## src/rtl/signal_ctrl_pkg.sv

```systemverilog
// Shared types and sizing helpers for the intersection signal controller.
package signal_ctrl_pkg;

  typedef enum logic [2:0] {
    StAllRed,
    StGreen,
    StYellow,
    StEmergGreen,
    StEmergYellow
  } state_e;

  // Width of a direction index; at least one bit even for tiny configurations.
  function automatic int unsigned dir_w(input int unsigned num_dir);
    return (num_dir > 1) ? $clog2(num_dir) : 1;
  endfunction

  // Timer width wide enough to hold the longest duration itself.
  function automatic int unsigned timer_w(input int unsigned max_dur);
    return (max_dur > 0) ? $clog2(max_dur + 1) : 1;
  endfunction

endpackage

```

## src/rtl/phase_timer.sv

```systemverilog
// Down-counting phase timer with load, freeze and a zero flag.
module phase_timer #(
  parameter int unsigned Width    = 4,
  parameter int unsigned ResetVal = 0
) (
  input  logic             clk_i,
  input  logic             reset_i,
  input  logic             load_i,
  input  logic [Width-1:0] load_val_i,
  input  logic             freeze_i,
  output logic [Width-1:0] cnt_o,
  output logic             zero_o
);

  logic [Width-1:0] cnt_q, cnt_d;

  // Load wins over freeze; otherwise count down and rest at zero.
  always_comb begin
    cnt_d = cnt_q;
    if (load_i) begin
      cnt_d = load_val_i;
    end else if (!freeze_i && (cnt_q != '0)) begin
      cnt_d = cnt_q - Width'(1);
    end
  end

  // Counter register.
  always_ff @(posedge clk_i or posedge reset_i) begin
    if (reset_i) begin
      cnt_q <= Width'(ResetVal);
    end else begin
      cnt_q <= cnt_d;
    end
  end

  assign cnt_o  = cnt_q;
  assign zero_o = (cnt_q == '0);

endmodule

```

## src/rtl/multi_dir_signal_ctrl.sv

```systemverilog
// Round-robin N-approach intersection controller with pedestrian service
// and directed emergency pre-emption. All outputs decode registered state.
module multi_dir_signal_ctrl
  import signal_ctrl_pkg::*;
#(
  parameter int unsigned NUM_DIR     = 4,
  parameter int unsigned GREEN_T     = 10,
  parameter int unsigned YELLOW_T    = 3,
  parameter int unsigned ALL_RED_T   = 2,
  parameter int unsigned PED_WALK_T  = 5,
  parameter int unsigned PED_CLEAR_T = 3
) (
  input  logic                       clk_i,
  input  logic                       reset_i,
  input  logic [NUM_DIR-1:0]         ped_req_i,
  input  logic                       emerg_req_i,
  input  logic [dir_w(NUM_DIR)-1:0]  emerg_dir_i,
  output logic [NUM_DIR-1:0]         red_o,
  output logic [NUM_DIR-1:0]         yellow_o,
  output logic [NUM_DIR-1:0]         green_o,
  output logic [NUM_DIR-1:0]         ped_walk_o,
  output logic [NUM_DIR-1:0]         ped_flash_o,
  output logic [dir_w(NUM_DIR)-1:0]  active_dir_o,
  output logic                       emerg_active_o
);

  localparam int unsigned DIR_W   = dir_w(NUM_DIR);
  localparam int unsigned MAX_GY  = (GREEN_T > YELLOW_T) ? GREEN_T : YELLOW_T;
  localparam int unsigned MAX_DUR = (MAX_GY > ALL_RED_T) ? MAX_GY : ALL_RED_T;
  localparam int unsigned TMR_W   = timer_w(MAX_DUR);

  // Timer thresholds: walk while timer >= WALK_END, flash while in [FLASH_END, WALK_END).
  localparam logic [TMR_W-1:0] WALK_END  = TMR_W'(GREEN_T - PED_WALK_T);
  localparam logic [TMR_W-1:0] FLASH_END = TMR_W'(GREEN_T - PED_WALK_T - PED_CLEAR_T);

  if (NUM_DIR < 2 || NUM_DIR > 8) begin : gen_chk_num_dir
    $fatal(1, "NUM_DIR must be in 2..8");
  end
  if (YELLOW_T < 1 || ALL_RED_T < 1 || PED_WALK_T < 1 || PED_CLEAR_T < 1) begin : gen_chk_dur
    $fatal(1, "YELLOW_T, ALL_RED_T, PED_WALK_T and PED_CLEAR_T must be >= 1");
  end
  if (GREEN_T < PED_WALK_T + PED_CLEAR_T) begin : gen_chk_green
    $fatal(1, "GREEN_T must cover PED_WALK_T + PED_CLEAR_T");
  end

  state_e             state_q, state_d;
  logic [DIR_W-1:0]   dir_q, dir_d;
  logic [NUM_DIR-1:0] pend_q, pend_d;
  logic               serve_q, serve_d;

  logic               tmr_load, tmr_freeze, tmr_zero;
  logic [TMR_W-1:0]   tmr_load_val, tmr_cnt;

  logic               emerg_valid;
  logic [DIR_W-1:0]   next_dir;

  assign emerg_valid = emerg_req_i && (32'(emerg_dir_i) < NUM_DIR);
  assign next_dir    = (dir_q == DIR_W'(NUM_DIR - 1)) ? '0 : dir_q + DIR_W'(1);

  phase_timer #(
    .Width    (TMR_W),
    .ResetVal (ALL_RED_T - 1)
  ) u_phase_timer (
    .clk_i      (clk_i),
    .reset_i    (reset_i),
    .load_i     (tmr_load),
    .load_val_i (tmr_load_val),
    .freeze_i   (tmr_freeze),
    .cnt_o      (tmr_cnt),
    .zero_o     (tmr_zero)
  );

  // Phase sequencing, pedestrian latch and service decision.
  always_comb begin
    state_d      = state_q;
    dir_d        = dir_q;
    serve_d      = serve_q;
    pend_d       = pend_q | ped_req_i;
    tmr_load     = 1'b0;
    tmr_load_val = '0;
    tmr_freeze   = 1'b0;
    unique case (state_q)
      StAllRed: begin
        if (tmr_zero) begin
          tmr_load = 1'b1;
          if (emerg_valid) begin
            state_d = StEmergGreen;
            dir_d   = emerg_dir_i;
          end else begin
            state_d          = StGreen;
            dir_d            = next_dir;
            serve_d          = pend_q[next_dir] | ped_req_i[next_dir];
            pend_d[next_dir] = 1'b0;
            tmr_load_val     = TMR_W'(GREEN_T - 1);
          end
        end
      end
      StGreen: begin
        if (emerg_valid || tmr_zero) begin
          // Emergency for the running approach keeps its green without a lamp change.
          state_d      = (emerg_valid && (emerg_dir_i == dir_q)) ? StEmergGreen : StYellow;
          tmr_load     = 1'b1;
          tmr_load_val = TMR_W'(YELLOW_T - 1);
          serve_d      = 1'b0;
          // A cut-short crossing is owed another service.
          if (emerg_valid && serve_q) begin
            pend_d[dir_q] = 1'b1;
          end
        end
      end
      StYellow, StEmergYellow: begin
        if (tmr_zero) begin
          state_d      = StAllRed;
          tmr_load     = 1'b1;
          tmr_load_val = TMR_W'(ALL_RED_T - 1);
        end
      end
      StEmergGreen: begin
        if (!emerg_req_i) begin
          state_d      = StEmergYellow;
          tmr_load     = 1'b1;
          tmr_load_val = TMR_W'(YELLOW_T - 1);
        end else begin
          tmr_freeze = 1'b1;
        end
      end
      default: state_d = StAllRed;
    endcase
  end

  // Controller state registers.
  always_ff @(posedge clk_i or posedge reset_i) begin
    if (reset_i) begin
      state_q <= StAllRed;
      dir_q   <= DIR_W'(NUM_DIR - 1);
      pend_q  <= '0;
      serve_q <= 1'b0;
    end else begin
      state_q <= state_d;
      dir_q   <= dir_d;
      pend_q  <= pend_d;
      serve_q <= serve_d;
    end
  end

  // Moore lamp and pedestrian decode.
  always_comb begin
    red_o       = '1;
    yellow_o    = '0;
    green_o     = '0;
    ped_walk_o  = '0;
    ped_flash_o = '0;
    unique case (state_q)
      StGreen, StEmergGreen: begin
        red_o[dir_q]   = 1'b0;
        green_o[dir_q] = 1'b1;
      end
      StYellow, StEmergYellow: begin
        red_o[dir_q]    = 1'b0;
        yellow_o[dir_q] = 1'b1;
      end
      default: ;
    endcase
    if ((state_q == StGreen) && serve_q) begin
      ped_walk_o[dir_q]  = (tmr_cnt >= WALK_END);
      ped_flash_o[dir_q] = (tmr_cnt < WALK_END) && (tmr_cnt >= FLASH_END);
    end
  end

  assign active_dir_o   = dir_q;
  assign emerg_active_o = (state_q == StEmergGreen);

endmodule

```

## config.mk

```make
export PLATFORM = asap7
export DESIGN_NAME = multi_dir_signal_ctrl
export DESIGN_NICKNAME = d
export VERILOG_FILES = /design/src/rtl/signal_ctrl_pkg.sv /design/src/rtl/phase_timer.sv /design/src/rtl/multi_dir_signal_ctrl.sv
export SDC_FILE = /design/constraint.sdc
export NUM_CORES = 1
export LEC_CHECK = 0
export BUFFER_PORTS_ARGS = -buffer_cell BUFx2_ASAP7_75t_R
export CAP_MARGIN = 20
export CORE_MARGIN = 3
export CORE_UTILIZATION = 50
export CORNER = WC
export CTS_BUF_LIST = BUFx8_ASAP7_75t_R
export DETAILED_ROUTE_END_ITERATION = 12
export GPL_TIMING_DRIVEN = 0
export PLACE_DENSITY = 0.77
export SLEW_MARGIN = 30
export SYNTH_ARGS = -nofsm -noshare
export SYNTH_HDL_FRONTEND = slang
export SYNTH_HIERARCHICAL = 1
export SYNTH_MINIMUM_KEEP_SIZE = 0
export SYNTH_SLANG_ARGS = --single-unit
```

## constraint.sdc

```tcl
# times in ps, capacitances in fF
create_clock -name clk_i -period 450 [get_ports clk_i]
set_clock_uncertainty 10 [all_clocks]
set_input_delay 22.5 -clock clk_i [delete_from_list [all_inputs] [get_ports clk_i]]
set_output_delay 22.5 -clock clk_i [all_outputs]
set_load 1 [all_outputs]
```

==> summary.md, run 1 <==
| Metric | Value |
|---|---|
| GR Overflow Total | 0 |
| M2 Wirelength | 176 microns |
| Chip Width | 12.2 microns |
| RSZ-0062 raised after global routing | no |
| DRT antenna net count | 0 |
| Slowest CP cell | DFFASRHQNx1 |
| Endpoints failing setup | 0 |
| Synthesized area per cell | 0.115 sq um |
| Via density | 6.38 |
| Commonest cells in the netlist | 22 x AND2x2, 16 x AO21x1, 14 x AND3x1, 14 x DFFASRHQNx1, 14 x INVx1 |
| Router iterations before antenna repair | 4 |
| First-pass GRT wire length | 798 microns |
| Power Density | 11800 nW/um^2 |
| Crit path launch type | register |
| Global Route Usage Sum | 4.10% |
| Die ar. | 149 sq um |
| Minimum clock period | 438 ps |
| WL M3 | 250 microns |
| Share of cells above drive strength 1 | 48.9% |
| CTS sink count | 14 |
| Max VDD drop | 3850 uV |
| Synth area leader | DFFASRHQNx1 |
| Vias in the first global route | 1626 |
| Crit-path most repeated cell | BUFx2 |
| Vias | 1717 |
| M4 wire length | 50 microns |
| Synthesis-stage register bit count | 14 |
| Pwr Total | 0.000295 W |
| NumNets Final | 235 |
| Max clock buf depth | 2 |
| Placement Setup Slack | -36.7 ps |
| WL final | 504 microns |
| Max-Cap Viols | 0 |
| # diodes | 0 |
| Placer congestion estimate | 0.503 |
| Setup ws final | 12.4 ps |
| Worst setup EP type | output pin |
| Routed WL per cell | 1.87 microns |
| Post-route setup TNS | 0 ps |
| Root Driver | BUFx8 |
| Placeable Area | 36.6 sq um |
| Drt drc | 0 |
| Worst-Margin Slew | 157 ps |
| Critical path arrival | 405 ps |
| Async SR Flop Fraction | 100% |
| Slew headroom | 50.9% |
| Yosys cell types | 34 |
| Most common flop cell mapped by yosys | DFFASRHQNx1 |
| Hold Crit Class | primary input to register |
| Setup Crit Path Kind | register to output pin |
| Seq/Total Area, Yosys | 27.5% |
| Synth top area cells | DFFASRHQNx1 27%, AND2x2 10%, AO21x1 7.2% |
| H-tree levels | 1 |
| Post-Syn Instances | 168 |
| Area growth syn-to-layout | 29.0% |
| Dpl hpwl | 403 microns |
| Pin count of the biggest net entering global routing | 11 |
| Req. time, crit path | 418 ps |
| Clock transition at path regs | 20 ps |
| Clock Latency Late Sink | 62 ps |
| Chip height | 12.2 microns |
| Io pins | 32 |
| Crit-path cells | BUFx2 > XOR2x2 > AND2x2 > NOR2x1 > OR3x1 > BUFx2 |
| CTS tree | done |
| Slew Viols, Final | 0 |
| Count leader, synth | AND2x2 |
| Worst path max stage delay | 95 ps |
| Num rows | 22 |
| Final hold vios | 0 |
| Port bufs | 31 |
| Status | finished clean |
| Hold WS | 4.90 ps |
| Synth top area share | 27.5% |
| Fin crit share | 97.2% |
| Initial core utilization | 52.8% |
| Crit-path max FO | 4 |
| FMAX | 2290 MHz |
| Mapped Area | 19.3 sq um |
| Synth warnings | 33 |
| Initial DRC count | 50 |
| Leakage | 300 nW |
| CTS buffer count | 3 |
placed cells by master, fill, tap and decap left out, types with 5 or more instances in the layout:
cell type	count
NAND2x1	9
INVx1	14
AO21x1	16
INVx2	8
BUFx2	42
OR2x2	5
TIEHIx1	14
AND2x2	22
BUFx3	8
DFFASRHQNx1	14
OR3x1	8
NOR2x1	6
AND3x1	14
report_power, final:
group	switching [W]	total, W	internal, W
clock network	0.0000102	0.0000338	0.0000235
registers	0.00000705	0.0000495	0.0000425
logic	0.000106	0.000211	0.000105
total	0.000123	0.000295	0.000171
state kept, by name (all words and copies together) (netlist names):
register and cells:
pend_q 4, u_phase_timer/cnt_o 4, state_q 3, active_dir_o 2, serve_q 1
worst paths after layout:
path	startpoint	end	slack (ps)	cells after the start
worst min register to register	pend_q[3]	pend_q[3]	96	2
worst min-delay path	ped_req_i[0]	pend_q[0]	5	2
worst max-delay path	state_q[2]	red_o[2]	12	6
max in group asynchronous	reset_i	active_dir_o[0]	336	3
worst max register to register	state_q[0]	u_phase_timer/cnt_o[1]	15	8
min in group asynchronous	reset_i	u_phase_timer/cnt_o[1]	19	4
through the flow:
stage,cell area [sq um],util [%],std cells
2_1_floorplan,19.9,-,180
3_3_place_gp,23.4,64.1,255
3_5_place_dp,23.4,64.1,255
4_1_cts,24.9,68.1,269
5_1_grt,24.9,68.1,269
6_report,24.9,68.1,269
final cells by class:
type	instances	area [sq um]
fill	202	11.6
tie	15	0.656
multi-input combinational	114	11.5
buffer	11	1.05
tap	44	1.28
inverter	25	1.30
sequential	14	5.31
timing repair buffer	42	3.15
clock buffer	4	0.700
worst max-delay path, delay by kind of cell, from the launching register on:
| kind | cells | cell delay [ps] |
|---|---|---|
| flops | 1 | 95 |
| simple gates | 3 | 113 |
| xor+xnor | 1 | 55 |
| buf+inv | 2 | 80 |
per-layer routing:
layer / share of wire (%) / up-vias / GRT usage, %
M2: 35 / 899 / 8.72
M1: - / 658 / -
M4: 9.9 / 26 / 1.33
M7: 0 / - / 0
M3: 50 / 134 / 8.37
M5: 5.4 / 0 / 1.38
M6: 0 / 0 / 0
kinds of logic after synthesis:
kind of cell	count (synthesis)	synth area share, %
AND/OR/NAND/NOR	75	35.9
buffers and inverters	37	12.5
AO/OA/AOI/OAI	36	21.0
flip-flops	14	27.5
XOR/XNOR	3	2.49
other	3	0.679
repair_timing:
action | 4_1_cts | 5_1_grt
gates resized for setup | 1 | 0
setup buffers | 8 | 1
setup endpoints to repair | 2 | 1
hold buffers | 2 | 0
endpoints found under the hold margin | 12 | 0
No activity file was read; power rests on OpenSTA's default activity.
==> run 2: changes to the inputs <==
--- a/config.mk
+++ b/config.mk
@@ -8,15 +8,13 @@
 export BUFFER_PORTS_ARGS = -buffer_cell BUFx2_ASAP7_75t_R
 export CAP_MARGIN = 20
 export CORE_MARGIN = 3
-export CORE_UTILIZATION = 50
+export CORE_UTILIZATION = 45
 export CORNER = WC
 export CTS_BUF_LIST = BUFx8_ASAP7_75t_R
 export DETAILED_ROUTE_END_ITERATION = 12
 export GPL_TIMING_DRIVEN = 0
-export PLACE_DENSITY = 0.77
+export PLACE_DENSITY = 0.71
 export SLEW_MARGIN = 30
 export SYNTH_ARGS = -nofsm -noshare
 export SYNTH_HDL_FRONTEND = slang
-export SYNTH_HIERARCHICAL = 1
-export SYNTH_MINIMUM_KEEP_SIZE = 0
 export SYNTH_SLANG_ARGS = --single-unit
==> summary.md, run 2 <==
| Metric | Value |
|---|---|
| Io pins | 32 (unchanged) |
| Die ar. | 155 sq um (was 149 sq um) |
| Fin crit share | 95.8% (was 97.2%) |
| Logic pwr share | 69.6% (was 71.7%) |
| Power Density | 10500 nW/um^2 (was 11800 nW/um^2) |
| Setup Crit Path Kind | register to output pin (unchanged) |
| Leakage | 287 nW (was 300 nW) |
| Worst-Margin Slew | 75.5 ps (was 157 ps) |
| P_sw | 0.000103 W (was 0.000123 W) |
| FF-to-FF End | active_dir_o[1] (was u_phase_timer/cnt_o[1]) |
| RSZ-0062 raised after global routing | no (unchanged) |
| Placed cell count | 252 (was 255) |
| Synth warnings | 1 (was 33) |
| Commonest non-fill, non-tap cell in the layout | BUFx2 (unchanged) |
| R2R depth | 8 (unchanged) |
| CTS sink count | 14 (unchanged) |
| CTS buffer count | 3 (unchanged) |
| # diodes | 0 (unchanged) |
| Worst setup EP type | output pin (unchanged) |
| DP Area | 22.9 sq um (was 23.4 sq um) |
| Port bufs | 31 (unchanged) |
| Highest Signal Layer | M5 (unchanged) |
| Async SR Flop Fraction | 100% (unchanged) |
| Setup crit start | state_q[1] (was state_q[2]) |
| Synth top area cells | DFFASRHQNx1 28%, AND2x2 8.9%, AND3x1 7.5% (was DFFASRHQNx1 27%, AND2x2 10%, AO21x1 7.2%) |
| Initial core utilization | 47.0% (was 52.8%) |
| Max VDD drop | 3490 uV (was 3850 uV) |
| Pin count of the biggest net entering global routing | 15 (was 11) |
| GR Overflow Total | 0 (unchanged) |
| Chip Width | 12.5 microns (was 12.2 microns) |
| Commonest cells in the netlist | 19 x AND2x2, 16 x AND3x1, 15 x AO21x1, 15 x INVx1, 14 x DFFASRHQNx1 (was 22 x AND2x2, 16 x AO21x1, 14 x AND3x1, 14 x DFFASRHQNx1, 14 x INVx1) |
| M2 Wirelength | 196 microns (was 176 microns) |
| Final hold vios | 0 (unchanged) |
| Mapped Area | 18.8 sq um (was 19.3 sq um) |
| Max-Cap Viols | 0 (unchanged) |
| FMAX | 2320 MHz (was 2290 MHz) |
| Share of cells above drive strength 1 | 41.6% (was 48.9%) |
| Synthesized area per cell | 0.116 sq um (was 0.115 sq um) |
| NumNets Final | 225 (was 235) |
| Clock transition at path regs | 19 ps (was 20 ps) |
| M4 wire length | 57 microns (was 50 microns) |
| Drt drc | 0 (unchanged) |
| H-tree levels | 1 (unchanged) |
| Yosys cell types | 28 (was 34) |
| Initial DRC count | 38 (was 50) |
| Most common flop cell mapped by yosys | DFFASRHQNx1 (unchanged) |
| Crit-path max FO | 10 (was 4) |
| FF/Latch Area | 5.31 sq um (unchanged) |
| Critical path arrival | 399 ps (was 405 ps) |
| Post-layout util | 59.9% (was 68.1%) |
| Placeable Area | 39.9 sq um (was 36.6 sq um) |
| Count leader, synth | AND2x2 (unchanged) |
| Router iterations before antenna repair | 4 (unchanged) |
| FILL cells | 241 (was 202) |
| Commonest non-fill, non-tap cells in the layout | 46 x BUFx2, 19 x AND2x2, 16 x AND3x1, 15 x INVx1, 15 x AO21x1 (was 42 x BUFx2, 22 x AND2x2, 16 x AO21x1) |
| Hold Crit Class | primary input to asynchronous set/reset pin (was primary input to register) |
| Clock power share | 11.0% (was 11.5%) |
| Slew Viols, Final | 0 (unchanged) |
| Hold WS | 12.0 ps (was 4.90 ps) |
| Via density | 6.13 (was 6.38) |
| Num rows | 23 (was 22) |
| Crit path launch type | register (unchanged) |
| Chip height | 12.5 microns (was 12.2 microns) |
| Routed WL per cell | 1.80 microns (was 1.87 microns) |
| Global Route Usage Sum | 3.61% (was 4.10%) |
| Seq pwr share | 19.4% (was 16.8%) |
| Post-route setup TNS | 0 ps (unchanged) |
| Finished Cell Area | 23.9 sq um (was 24.9 sq um) |
| Post-Syn Instances | 162 (was 168) |
| Critical Path End | ped_flash_o[0] (was red_o[2]) |
| Vias | 1595 (was 1717) |
| Synth top area share | 28.3% (was 27.5%) |
| Endpoints failing setup | 0 (unchanged) |
| DRT antenna net count | 0 (unchanged) |
| Req. time, crit path | 418 ps (about the same) |
| Area of the multi-input gates | 10.9 sq um (was 11.5 sq um) |
| Slew headroom | 76.4% (was 50.9%) |
| Placer congestion estimate | 0.513 (was 0.503) |
| Sw frac | 41.0% (was 41.9%) |
| WL final | 469 microns (was 504 microns) |
| Dpl hpwl | 387 microns (was 403 microns) |
| Synthesis-stage register bit count | 14 (unchanged) |
| Seq/Total Area, Yosys | 28.3% (was 27.5%) |
| Root Driver | BUFx8 (unchanged) |
| Max clock buf depth | 2 (unchanged) |
| WL M3 | 204 microns (was 250 microns) |
| Status | finished clean (unchanged) |
| First-pass GRT wire length | 722 microns (was 798 microns) |
| Setup Buffers After CTS | 0 (was 8) |
| Minimum clock period | 431 ps (was 438 ps) |
| R2r setup slk | 66 ps (was 15 ps) |
| Vias in the first global route | 1446 (was 1626) |
| Worst r2r src | u_phase_timer.cnt_o[2] (was state_q[0]) |
| Clock Latency Late Sink | 61 ps (was 62 ps) |
| Synth area leader | DFFASRHQNx1 (unchanged) |
| Area growth syn-to-layout | 27.5% (was 29.0%) |
| CTS tree | done (unchanged) |
| Final std cells w/o fill | 260 (was 269) |
| Int Pwr | 0.000148 W (was 0.000171 W) |
==> run 2: cell types whose count changed in the layout (fill, tap and decap cells not counted), sizes merged, moves of 2 or more <==
cell | before | now
AO32 | 2 | 8
OR2 | 5 | 0
INV | 25 | 16
AOI22 | 2 | 0
NOR2 | 6 | 10
OAI21 | 0 | 3
BUF | 57 | 60
OR4 | 3 | 0
AOI211 | 2 | 0
AND2 | 22 | 20
==> run 2: layer usage <==
layer | global-route usage [%] | up-vias
M3 | 6.36 | 89
M4 | 1.73 | 10
M2 | 8.64 | 860
M5 | 0.825 | 0
M1 | - | 636
M6 | 0 | 0
M7 | 0 | -
==> run 2: layout make-up <==
class                           instances  area share (%)
Sequential cell                        14            22.2
Tie cell                               14            2.56
Tap cell                               46            5.61
Multi-Input combinational cell        110            45.4
Timing Repair Buffer                   36            11.1
Inverter                               16            2.99
Clock buffer                            3            2.20
Buffer                                 21            7.93
==> run 2: worst max-delay path: stages (launching register included) <==
cell and delay [ps]:
DFFASRHQNx1 81, BUFx3 42, AND2x2 50, AND3x1 56
BUFx6f 38, AND3x1 38, BUFx2 31
==> run 2: repair_timing <==
item,4_1_cts,5_1_grt
hold buffers,1,2
hold endpoints to repair,1,2
resized for setup,0,2
setup endpoints to repair,0,8
==> run 2: power by group through the flow <==
stage               logic (W)  clock network, W  registers (W)
floorplan            0.000146                 0      0.0000488
global placement     0.000172                 0      0.0000492
detailed placement   0.000174                 0      0.0000495
CTS                  0.000175         0.0000281      0.0000490
global route         0.000185         0.0000290      0.0000496
finish               0.000175         0.0000276      0.0000489
==> run 2: stage by stage <==
stage	power (W)	setup slack, ps
final	0.000252	19.0
after global routing	0.000264	4.80
after CTS	0.000252	4.25
after detailed placement	0.000224	68.7
after global placement	0.000221	74.0
after floorplan	0.000194	84.2
==> run 2: worst min path at each step <==
stage	from	to
2_1_floorplan	ped_req_i[3]	pend_q[3]
3_5_place_dp	ped_req_i[3]	pend_q[3]
4_1_cts	reset_i	u_phase_timer.cnt_o[3]
3_3_place_gp	ped_req_i[3]	pend_q[3]
6_report	reset_i	u_phase_timer.cnt_o[3]
5_1_grt	reset_i	u_phase_timer.cnt_o[3]
==> run 2: cells by family (layout without fill, tap and decap cells) <==
group,after synthesis,after routing,share of synthesized area (%)
DFF,14,14,28.3
xor gates and xnor gates,2,2,1.71
AOI/OAI and AO/OA,38,38,22.0
and+or+nand+nor,70,70,34.2
buffers and inverters,37,76,13.5
other,1,14,0.233
==> run 3: changes to the inputs <==
--- a/config.mk
+++ b/config.mk
@@ -7,10 +7,10 @@
 export LEC_CHECK = 0
 export BUFFER_PORTS_ARGS = -buffer_cell BUFx2_ASAP7_75t_R
 export CAP_MARGIN = 20
-export CORE_MARGIN = 3
 export CORE_UTILIZATION = 45
 export CORNER = WC
 export CTS_BUF_LIST = BUFx8_ASAP7_75t_R
+export CTS_CLUSTER_SIZE = 14
 export DETAILED_ROUTE_END_ITERATION = 12
 export GPL_TIMING_DRIVEN = 0
 export PLACE_DENSITY = 0.71
==> summary.md, run 3 (synthesized netlist as in run 2, its figures left out) <==
| Metric | Value |
|---|---|
| Worst-Margin Slew | 75.2 ps (was 75.5 ps) |
| Post-layout util | 60.3% (was 59.9%) |
| Port bufs | 31 (unchanged) |
| Root Driver | BUFx8 (unchanged) |
| Area growth syn-to-layout | 28.3% (was 27.5%) |
| H-tree levels | 1 (unchanged) |
| NumNets Final | 225 (unchanged) |
| Max clock buf depth | 2 (unchanged) |
| Req. time, crit path | 418 ps (about the same) |
| CTS buffer count | 3 (unchanged) |
| CTS sink count | 14 (unchanged) |
| Status | finished clean (unchanged) |
| Setup Buffers After CTS | 0 (unchanged) |
| Commonest non-fill, non-tap cells in the layout | 46 x BUFx2, 19 x AND2x2, 16 x AND3x1, 15 x INVx1, 15 x AO21x1 (unchanged) |
| Initial core utilization | 47.0% (unchanged) |
| # diodes | 0 (unchanged) |
| Critical path arrival | 402 ps (was 399 ps) |
| Vias in the first global route | 1461 (was 1446) |
| Endpoints failing setup | 0 (unchanged) |
| Via density | 6.25 (was 6.13) |
| Setup Crit Path Kind | register to output pin (unchanged) |
| Io pins | 32 (unchanged) |
| Slew headroom | 76.5% (was 76.4%) |
| Fin crit share | 96.7% (was 95.8%) |
| DRT antenna net count | 0 (unchanged) |
| Routed WL per cell | 1.58 microns (was 1.80 microns) |
| Chip height | 8.45 microns (was 12.5 microns) |
| Worst setup EP type | output pin (unchanged) |
| FF/Latch Area | 5.31 sq um (unchanged) |
| FMAX | 2300 MHz (was 2320 MHz) |
| Num rows | 23 (unchanged) |
| Leakage | 288 nW (was 287 nW) |
| Router iterations before antenna repair | 3 (was 4) |
| Share of cells above drive strength 1 | 41.9% (was 41.6%) |
| Clock Latency Late Sink | 62 ps (was 61 ps) |
| Dpl hpwl | 318 microns (was 387 microns) |
| Hold Crit Class | primary input to asynchronous set/reset pin (unchanged) |
| Die ar. | 71.5 sq um (was 155 sq um) |
| First-pass GRT wire length | 645 microns (was 722 microns) |
| Placeable Area | 39.9 sq um (unchanged) |
| Post-route setup TNS | 0 ps (unchanged) |
| FILL cells | 232 (was 241) |
| GR Overflow Total | 0 (unchanged) |
| Drt drc | 0 (unchanged) |
| Clock transition at path regs | 19 ps (about the same) |
| Max-Cap Viols | 0 (unchanged) |
| WL final | 413 microns (was 469 microns) |
| Slew Viols, Final | 0 (unchanged) |
| RSZ-0062 raised after global routing | no (unchanged) |
| Area of the multi-input gates | 10.9 sq um (unchanged) |
| Pin count of the biggest net entering global routing | 15 (unchanged) |
| Max VDD drop | 3620 uV (was 3490 uV) |
| Crit path launch type | register (unchanged) |
| Power Density | 10700 nW/um^2 (was 10500 nW/um^2) |
| Initial DRC count | 62 (was 38) |
| Minimum clock period | 435 ps (was 431 ps) |
| Vias | 1631 (was 1595) |
| Crit-path max FO | 10 (unchanged) |
| Placer congestion estimate | 0.492 (was 0.513) |
| CTS tree | done (unchanged) |
| Chip Width | 8.45 microns (was 12.5 microns) |
| Global Route Usage Sum | 7.24% (was 3.61%) |
| Final hold vios | 0 (unchanged) |
| Commonest non-fill, non-tap cell in the layout | BUFx2 (unchanged) |
==> run 3: changes by cell type in the layout (fill, tap and decap cells not counted) <==
cell,delta
BUFx6f,-1
BUFx8,+1
BUFx4f,+1
==> run 3: path summary, 6_finish.rpt <==
path	startpoint	to	slack [ps]	cells after the start
max	state_q[1]	ped_flash_o[2]	15	6
min	reset_i	u_phase_timer.cnt_o[3]	12	4
max reg2reg	u_phase_timer.cnt_o[2]	active_dir_o[1]	65	8
min reg2reg	serve_q	serve_q	95	2
max in group asynchronous	reset_i	u_phase_timer.cnt_o[0]	336	5
min in group clk_i	ped_req_i[3]	pend_q[3]	20	4
==> run 3: worst max-delay path, stage by stage (launching register included) <==
cell and delay, ps:
DFFASRHQNx1 82, BUFx3 42, AND2x2 50, AND3x1 52, BUFx3 44, AND3x1 41, BUFx2 29
==> run 3: per-stage QoR <==
step                      setup WS [ps]  power, W  instances  area (sq um)  hold WS, ps
final                              15.0  0.000258        261          24.1         12.0
after global routing               4.59  0.000267        261          24.1         13.4
after CTS                          6.82  0.000257        257          23.7         7.62
after detailed placement           67.0  0.000222        252          22.9         60.2
after global placement             72.5  0.000220        252          22.9         59.8
after floorplan                    84.2  0.000194        175          19.3         28.0
==> run 3: layout make-up <==
type                    count  area share (%)
multi-input cells         110            45.2
flip-flops and latches     14            22.1
repair buffers             36            11.2
plain buffers              21            7.64
well taps                  46            5.58
inverters                  16            2.97
clock buffers               4            2.91
tie cells                  14            2.55
==> run 3: where the power goes <==
part | switching (W) | total [W] | internal (W)
Clock | 0.0000107 | 0.0000342 | 0.0000235
Sequential | 0.00000580 | 0.0000489 | 0.0000431
Combinational | 0.0000870 | 0.000175 | 0.0000873
==> run 3: what timing repair did <==
item,4_1_cts,5_1_grt
endpoints found under the hold margin,1,3
hold buffers,1,2
gates resized for setup,0,1
endpoints found under the setup margin,0,8
==> run 3: layer usage <==
layer,vias to the layer above,track usage (%),wire (microns)
M1,637,-,-
M2,876,15.4,160
M3,107,15.0,196
M4,11,2.34,45
M5,0,2.46,11
M6,0,0,0
M7,-,0,0
